### config.mk
export PLATFORM = ihp-sg13g2
export DESIGN_NAME = data_mem_uart_dump
export DESIGN_NICKNAME = d
export VERILOG_FILES = /design/src/rtl/data_mem_uart_dump.sv
export SDC_FILE = /design/constraint.sdc
export NUM_CORES = 2
export LEC_CHECK = 0
export BUFFER_PORTS_ARGS = -buffer_cell sg13g2_buf_2
export CAP_MARGIN = 20
export CORE_UTILIZATION = 39
export CTS_CLUSTER_DIAMETER = 200
export DETAILED_ROUTE_END_ITERATION = 10
export GPL_ROUTABILITY_DRIVEN = 0
export PLACE_DENSITY = 0.64
export SETUP_SLACK_MARGIN = 0.4
export SLEW_MARGIN = 20
export SYNTH_ARGS = -nofsm -noshare
export SYNTH_HDL_FRONTEND = slang
export SYNTH_SLANG_ARGS = --single-unit
### constraint.sdc
create_clock -name sys_clk -period 9.8 [get_ports sys_clk]
set_input_delay 1.47 -clock sys_clk [delete_from_list [all_inputs] [get_ports sys_clk]]
set_output_delay 1.47 -clock sys_clk [all_outputs]
set_load 0.02 [all_outputs]
### src/rtl/data_mem_uart_dump.sv
// Byte-lane RV32 data memory (big-endian within a word) with a back-door init
// port and a UART 8N1 engine that streams a byte range of the memory on tx.
module data_mem_uart_dump #(
    parameter int ADDR_W   = 5,
    parameter int CLK_FREQ = 50000000,
    parameter int UART_BPS = 115200
) (
    input  logic              sys_clk,
    input  logic              sys_arst,
    input  logic [7:0]        ctrl,
    input  logic [31:0]       addr,
    input  logic [31:0]       data_in,
    output logic [31:0]       data_out,
    output logic              misalign,
    input  logic              init_en,
    input  logic [ADDR_W-1:0] init_addr,
    input  logic [31:0]       init_data,
    input  logic              dump_start,
    input  logic [ADDR_W-1:0] dump_base,
    input  logic [ADDR_W:0]   dump_len,
    output logic              dump_busy,
    output logic              dump_done,
    output logic              tx
);

    localparam int DEPTH   = 2**ADDR_W;
    localparam int BIT_CYC = CLK_FREQ / UART_BPS;
    localparam int CYC_W   = (BIT_CYC > 2) ? $clog2(BIT_CYC) : 1;

    localparam logic [2:0] F_B  = 3'b000;
    localparam logic [2:0] F_H  = 3'b001;
    localparam logic [2:0] F_W  = 3'b010;
    localparam logic [2:0] F_BU = 3'b100;
    localparam logic [2:0] F_HU = 3'b101;

    typedef enum logic [1:0] {IDLE, FETCH, SEND, FIN} state_t;

    logic [7:0] mem [DEPTH];

    logic [ADDR_W-1:0] a;
    logic              ld_en, st_en, ld_mis, st_mis, st_we;
    logic [2:0]        ld_f, st_f;
    logic [31:0]       rd_word;
    logic [31:0]       ld_data_p1;
    logic              misalign_p1;
    logic              unused_bits;

    function automatic logic is_misaligned(input logic [2:0] f, input logic [1:0] off);
        case (f)
            F_H, F_HU: is_misaligned = off[0];
            F_W:       is_misaligned = (off != 2'b00);
            default:   is_misaligned = 1'b0;
        endcase
    endfunction

    function automatic logic store_supported(input logic [2:0] f);
        store_supported = (f == F_B) || (f == F_H) || (f == F_W);
    endfunction

    function automatic logic [31:0] load_extend(input logic [2:0] f, input logic [31:0] w,
                                                input logic [1:0] off);
        logic [7:0]  b;
        logic [15:0] h;
        case (off)
            2'd0:    b = w[31:24];
            2'd1:    b = w[23:16];
            2'd2:    b = w[15:8];
            default: b = w[7:0];
        endcase
        h = off[1] ? w[15:0] : w[31:16];
        case (f)
            F_B:     load_extend = 32'(signed'(b));
            F_H:     load_extend = 32'(signed'(h));
            F_W:     load_extend = w;
            F_BU:    load_extend = {24'd0, b};
            F_HU:    load_extend = {16'd0, h};
            default: load_extend = 32'd0;
        endcase
    endfunction

    assign unused_bits = ^{addr[31:ADDR_W], init_addr[1:0]};

    assign a      = addr[ADDR_W-1:0];
    assign ld_en  = ctrl[7];
    assign ld_f   = ctrl[6:4];
    assign st_en  = ctrl[3] & ~ctrl[7];
    assign st_f   = ctrl[2:0];
    assign ld_mis = is_misaligned(ld_f, a[1:0]);
    assign st_mis = is_misaligned(st_f, a[1:0]);
    assign st_we  = st_en & ~init_en & ~st_mis & store_supported(st_f);

    assign rd_word = {mem[{a[ADDR_W-1:2], 2'd0}], mem[{a[ADDR_W-1:2], 2'd1}],
                      mem[{a[ADDR_W-1:2], 2'd2}], mem[{a[ADDR_W-1:2], 2'd3}]};

    // Write port: back-door init has priority over core stores
    always_ff @(posedge sys_clk or posedge sys_arst) begin
        if (sys_arst) begin
            for (int i = 0; i < DEPTH; i++) mem[i] <= 8'd0;
        end else if (init_en) begin
            mem[{init_addr[ADDR_W-1:2], 2'd0}] <= init_data[31:24];
            mem[{init_addr[ADDR_W-1:2], 2'd1}] <= init_data[23:16];
            mem[{init_addr[ADDR_W-1:2], 2'd2}] <= init_data[15:8];
            mem[{init_addr[ADDR_W-1:2], 2'd3}] <= init_data[7:0];
        end else if (st_we) begin
            case (st_f)
                F_B: mem[a] <= data_in[7:0];
                F_H: begin
                    mem[{a[ADDR_W-1:1], 1'b0}] <= data_in[15:8];
                    mem[{a[ADDR_W-1:1], 1'b1}] <= data_in[7:0];
                end
                default: begin
                    mem[{a[ADDR_W-1:2], 2'd0}] <= data_in[31:24];
                    mem[{a[ADDR_W-1:2], 2'd1}] <= data_in[23:16];
                    mem[{a[ADDR_W-1:2], 2'd2}] <= data_in[15:8];
                    mem[{a[ADDR_W-1:2], 2'd3}] <= data_in[7:0];
                end
            endcase
        end
    end

    // Load stage p1: registered result, zero when no valid load preceded
    always_ff @(posedge sys_clk or posedge sys_arst) begin
        if (sys_arst) begin
            ld_data_p1  <= 32'd0;
            misalign_p1 <= 1'b0;
        end else begin
            ld_data_p1  <= (ld_en && !ld_mis) ? load_extend(ld_f, rd_word, a[1:0]) : 32'd0;
            misalign_p1 <= ld_en ? ld_mis : (st_en & st_mis);
        end
    end

    assign data_out = ld_data_p1;
    assign misalign = misalign_p1;

    state_t            state, state_n;
    logic [ADDR_W-1:0] ptr;
    logic [ADDR_W:0]   rem;
    logic [7:0]        shreg;
    logic [CYC_W-1:0]  cyc;
    logic [3:0]        bit_idx;
    logic              bit_end, frame_end;

    assign bit_end   = (cyc == CYC_W'(BIT_CYC - 1));
    assign frame_end = bit_end && (bit_idx == 4'd9);

    always_ff @(posedge sys_clk or posedge sys_arst) begin
        if (sys_arst) state <= IDLE;
        else          state <= state_n;
    end

    always_comb begin
        state_n = state;
        case (state)
            IDLE:    if (dump_start) state_n = (dump_len == '0) ? FIN : FETCH;
            FETCH:   state_n = SEND;
            SEND:    if (frame_end) state_n = (rem == (ADDR_W+1)'(1)) ? FIN : FETCH;
            default: state_n = IDLE;
        endcase
    end

    // Dump datapath: pointer, remaining count, shift register and bit timing
    always_ff @(posedge sys_clk or posedge sys_arst) begin
        if (sys_arst) begin
            ptr     <= '0;
            rem     <= '0;
            shreg   <= 8'd0;
            cyc     <= '0;
            bit_idx <= 4'd0;
        end else begin
            case (state)
                IDLE: if (dump_start) begin
                    ptr <= dump_base;
                    rem <= dump_len;
                end
                FETCH: begin
                    shreg   <= mem[ptr];
                    cyc     <= '0;
                    bit_idx <= 4'd0;
                end
                SEND: begin
                    if (bit_end) begin
                        cyc <= '0;
                        if (bit_idx == 4'd9) begin
                            bit_idx <= 4'd0;
                            ptr     <= ptr + 1'b1;
                            rem     <= rem - 1'b1;
                        end else begin
                            bit_idx <= bit_idx + 4'd1;
                        end
                    end else begin
                        cyc <= cyc + 1'b1;
                    end
                end
                default: ;
            endcase
        end
    end

    always_comb begin
        tx = 1'b1;
        if (state == SEND) begin
            case (bit_idx)
                4'd0:    tx = 1'b0;
                4'd9:    tx = 1'b1;
                default: tx = shreg[3'(bit_idx - 4'd1)];
            endcase
        end
    end

    assign dump_busy = (state == FETCH) || (state == SEND);
    assign dump_done = (state == FIN);

endmodule

After elaboration in Yosys (flattened, before gate mapping) --
Cells that the tools add are included.
Operators by class: $add $sub $neg 5, multipliers 0, divide/modulo/power cells 0, order comparisons 24, equality and inequality tests 19, shift-type cells 0, mux-type cells 80, bitwise gates (word level) 20, reduce and logical (&&, ||, !) cells 32
Operator list (count):
- $bwmux 256 | 11
- $mux 256 | 2
- $pmux 256 s2 | 1
- $demux 8 s5 | 11
- $bmux 8 s5 | 5
- $mux 8 | 21
- $pmux 32 s5 | 1
- $ge 6x6->1 const B | 12
- $not 5->6 | 12
- $lt 6x1->1 const B | 11
- $mux 32 | 1
- $pmux 8 s3 | 1
- $mux 6 | 3
- $pmux 9 s2 | 1
- $mux 16 | 1
- $mux 5 | 3
- $logic_and 1x1->1 | 13
- $pmux 6 s2 | 1
- $pmux 5 s2 | 1
- $add 9x1->9 const B | 1
- $eq 3x3->1 const B | 3
- $eq 9x9->1 const B | 1
- $mux 9 | 1
- $mux 2 | 4
- 30 further kinds | 58
Storage, ports and cells: bits in registers 323, bits in latches 0, memory bits (writable) 0, memory bits (read-only) 0, output and inout port bits 36, memories 0

Logic depth before layout (Yosys ltp) --
depth in word-level cells 12, mapped depth 12, mapped depth without buffers 7

Worst setup path before layout --
No wires, ideal clock.
path kind input to register, start input addr[4], end register mem[48] (netlist name), setup time 0.122 ns, arrival time 2.635 ns, required time 9.678 ns, path slack 7.044 ns, stages 11, cell sequence buf_8 > buf_8 > nor2b_1 > buf_2 > nor2b_1 > buf_4 > buf_4 > mux2_1 > a221oi_1 > a21oi_1 > mux2_1
On the way: longest elaborated chain between the ends 12, elaborated cells on any way between the ends 52
RTL lines:
- start, declared | line 11 | input logic [31:0] addr,
- $not 5->6 (implied by the code) | line 112 | mem[{a[ADDR_W-1:2], 2'd0}] <= data_in[31:24];
- $ge 6x6->1 (implied by the code) or $lt 6x1->1 (tied branches) | line 112
- $logic_and 1x1->1 (implied by the code) | line 112
- $mux 8 (implied by the code) | line 112
- $demux 8 s5 | line 112
- $bwmux 256 | line 112
- $bwmux 256 | line 113 | mem[{a[ADDR_W-1:2], 2'd1}] <= data_in[23:16];
- $bwmux 256 | line 114 | mem[{a[ADDR_W-1:2], 2'd2}] <= data_in[15:8];
- $bwmux 256 | line 115 | mem[{a[ADDR_W-1:2], 2'd3}] <= data_in[7:0];
- $pmux 256 s2 * | line 105 | case (st_f)
- $mux 256 * | line 104 | end else if (st_we) begin
- $mux 256 * | line 99 | end else if (init_en) begin
- end signal, assigned by index | line 100 | mem[{init_addr[ADDR_W-1:2], 2'd0}] <= init_data[31:24];
- end signal, assigned by index | line 106 | F_B: mem[a] <= data_in[7:0];
- end signal, assigned by index | line 115
- end, declared | line 38 | logic [7:0] mem [DEPTH];
Every way passes the cells marked *; elsewhere a longest branch is shown, timed or not. The select of a mux whose other input is x is not followed. A chain may end at the register's enable or synchronous reset.

Worst setup path after layout --
start input ctrl[0], end register mem[42] (netlist name)
On the way: longest elaborated chain between the ends 7, elaborated cells on any way between the ends 15
RTL lines:
- start, declared | line 10 | input logic [7:0] ctrl,
- $eq 3x1->1 or $eq 3x3->1 (tied branches) | line 49, 57, 105
- $reduce_or 2->1 | line 49 | case (f)
- $pmux 1 s2 | line 49
- $not 1->1 | line 90 | assign st_we = st_en & ~init_en & ~st_mis & store_supported(st_f);
- $and 1x1->1 (2 in a row) | line 90
- $reduce_bool 2->1 (no line)
- end signal, assigned by index | line 100
- end signal, assigned by index | line 101 | mem[{init_addr[ADDR_W-1:2], 2'd1}] <= init_data[23:16];
- end signal, assigned by index | line 102 | mem[{init_addr[ADDR_W-1:2], 2'd2}] <= init_data[15:8];
Several ways; a longest one is shown, not always the timed one. The select of a mux whose other input is x is not followed.

==> results.md <==
* Area Overhead vs Synth at 3.84%
* Clock H-tree levels at 3
* Core ar. at 122000 um2
* Final HPWL DP at 134 mm
* Warnings, synthesis at 1
* Most common cell after layout, fill and taps aside: buf_1
* Vias per cell at 8.51
* Setup TNS Final at 0 ns
* Cell Int Power at 3.41 mW
* DR iter-0 viols at 3287
* Post-Syn Nets at 3251
* Crit. End Element: register
* Worst-path fanout max at 8
* Final Skew at 0.0117 ns
* Grt ovf at 0
* Place WS at 5.37 ns
* Worst reg-to-reg path cell count at 9
* Fillcell total at 7589
* Nets at 3293
* Chip height at 386 um
* DR WL Metal4 at 20.6 mm
* First-pass GRT wire length at 229 mm
* Well tap count at 0
* Diode count at 0
* Proportion of layout cells with a drive suffix above 1 at 0.0731
* Hold buffers post-CTS at 0
* Tcrit/Tclk final at 0.442
* Number of global-route vias before repair at 25200
* Max VDD drop at 2620 uV
* Max-fanout violation count at 0
* CP delay by family, top: buffers and inverters
* Initial antenna violation count at 0
* Post-synthesis cell count at 3127
* Status: finished clean
* Seq pwr share at 0.522
* Hold Vio Cnt, Final at 0
* Clock latency on the worst-skew pair at 0.30 ns
* Crit-path cells: buf_2 -> buf_1 -> inv_2 -> nor3_1 -> nor4_2 -> a22oi_1 -> buf_1 -> buf_1 -> buf_1 -> buf_1 -> nor3_1 -> nand2b_1
* Register area at 15800 um2
* PnR worst setup slack at 5.47 ns
* Clock share of power at 0.284
* Overall Global Routing Usage at 0.140
* WP data arrival at 4.49 ns
* Crit path depth at 12
* Comb power frac at 0.195
* Number of setup buffers added after CTS at 0
* Routed Wire Length at 166 mm
* Cell Area, Synth at 48100 um2
* Post-synthesis sequential area ratio at 0.329
* Setup repair after global routing missed its margin: false
* Antenna Nets Post-Route at 0
* Site Rows at 92
* TritonCTS Sinks at 323
* Die Wd at 386 um
* WP data required at 9.96 ns
* Worst-margin pin slew at 1.13 ns
* Drt pass-1 iters at 6
* Wire length per cell at 52.3 um
* Fmax at 231 MHz
* TritonCTS clock tree: done
* Max-slew violation count at 0
* Crit path top cell by count: buf_1
* Final setup vio count at 0
* Cts repair resizes at 0
* WP buf/inv at 7
* Ports at 160
* Avg Cell Area, Syn at 15.4 um2
* WHS Path Cells at 1
* Port buffer count at 130
* Die area at 149000 um2
* Critical path's slowest cell: a22oi_1
* Routed vias at 27000
* PwrDens at 92.9 nW/um2
* Sw Ratio at 0.265
* Number of distinct library cells after synthesis at 36
* Setup crit start kind: input port
* Residual DRC at 0
* Clk pin slew, worst setup/hold paths at 0.03 ns
* Footprint of the multi-input gates at 27100 um2
* WL Metal2 at 65.1 mm
* Final core occ at 0.409
* Metal3 WL post-DR at 75.6 mm
* Starting density of the core at 0.394
* Clock buffer count from CTS at 50
* Psw at 1.23 mW
* Final hold slack at 0.297 ns
* Pleak at 4750 nW
* Worst-case clock buffer depth at 3
* Max layer used: Metal5
* HP Class: reg -> reg
* Root buf cell: buf_16
* Yosys reg bits at 323
* Slowest Stage Delay on Critical Path at 0.73 ns
* Maxcap violations at 0
* Crit Path Class: in -> reg
* Most frequent cells in the layout: 387 x buf_1, 323 x dfrbpq_1, 322 x mux2_1
* Minimum clock period at 4.33 ns
* Rel. slew slack at 0.548
* Pin count of the biggest net entering global routing at 9
[state kept, by name (all words and copies together), names as in the netlist]
| name | cells |
|---|---|
| rem | 6 |
| bit_idx | 4 |
| misalign | 1 |
| mem | 256 |
| ptr | 5 |
| state | 2 |
| data_out | 32 |
| shreg | 8 |
| cyc | 9 |
[cell usage after synthesis (all sizes together)]
cell    count  area share
nand3      57       0.011
nand4      14      0.0032
mux4       83       0.066
o21ai     302       0.057
a221oi    197       0.059
or4         1     0.00030
mux2      322        0.12
a21oi     150       0.028
and2       63       0.012
nor2      174       0.027
nand2     219       0.033
nor3      147       0.031
buf       527       0.099
nor4       24      0.0079
xnor2       2     0.00060
or3         3     0.00079
or2        37      0.0070
nand2b     59       0.011
and4        2     0.00060
nor2b      33      0.0062
nand3b     13      0.0034
dfrbpq    323        0.33
inv        64      0.0075
a21o      185       0.049
a22oi     120       0.027
and3        6      0.0016
[cell type report]
class                      count  share of cell area
inverter                      64             0.00723
timing repair buffer         517              0.0799
multi-input combinational   2213               0.543
sequential                   323               0.317
clock buffer                  58              0.0527
[metrics by stage]
stage	power, mW	instances	cell area (um2)
after floorplan	2.96	3127	48100
after global placement	3.27	3117	47300
after detailed placement	3.28	3117	47300
after CTS	4.57	3175	49900
after global routing	4.73	3175	49900
final	4.64	3175	49900
[routing by layer]
layer / vias up / track usage
Metal5: - / 0.00847
Metal1: 11700 / -
Metal3: 2164 / 0.234
Metal4: 294 / 0.0265
Metal2: 12800 / 0.298
[worst paths after layout]
path / start / endpoint / slack, ns
max in group asynchronous: sys_arst / data_out[10] / 6.39
hold reg to reg: cyc[8] / cyc[8] / 0.30
hold / removal: cyc[8] / cyc[8] / 0.30
setup / recovery: ctrl[0] / mem[42] / 5.47
setup reg to reg: ptr[0] / shreg[2] / 7.36
min in group asynchronous: sys_arst / mem[63] / 1.46
[logic make-up after synthesis]
group,share of synthesized area
compound gates,0.221
simple gates,0.156
buf+inv,0.107
mux,0.187
flops,0.329
xor+xnor,0.000604
[power by group through the flow]
stage | sequential, mW | combinational [mW] | clock [mW]
2_1_floorplan | 2.21 | 0.755 | 0
5_1_grt | 2.42 | 0.953 | 1.35
3_5_place_dp | 2.41 | 0.873 | 0
6_report | 2.42 | 0.903 | 1.32
4_1_cts | 2.39 | 0.876 | 1.30
3_3_place_gp | 2.40 | 0.864 | 0
(Power assumes the default switching activity.)
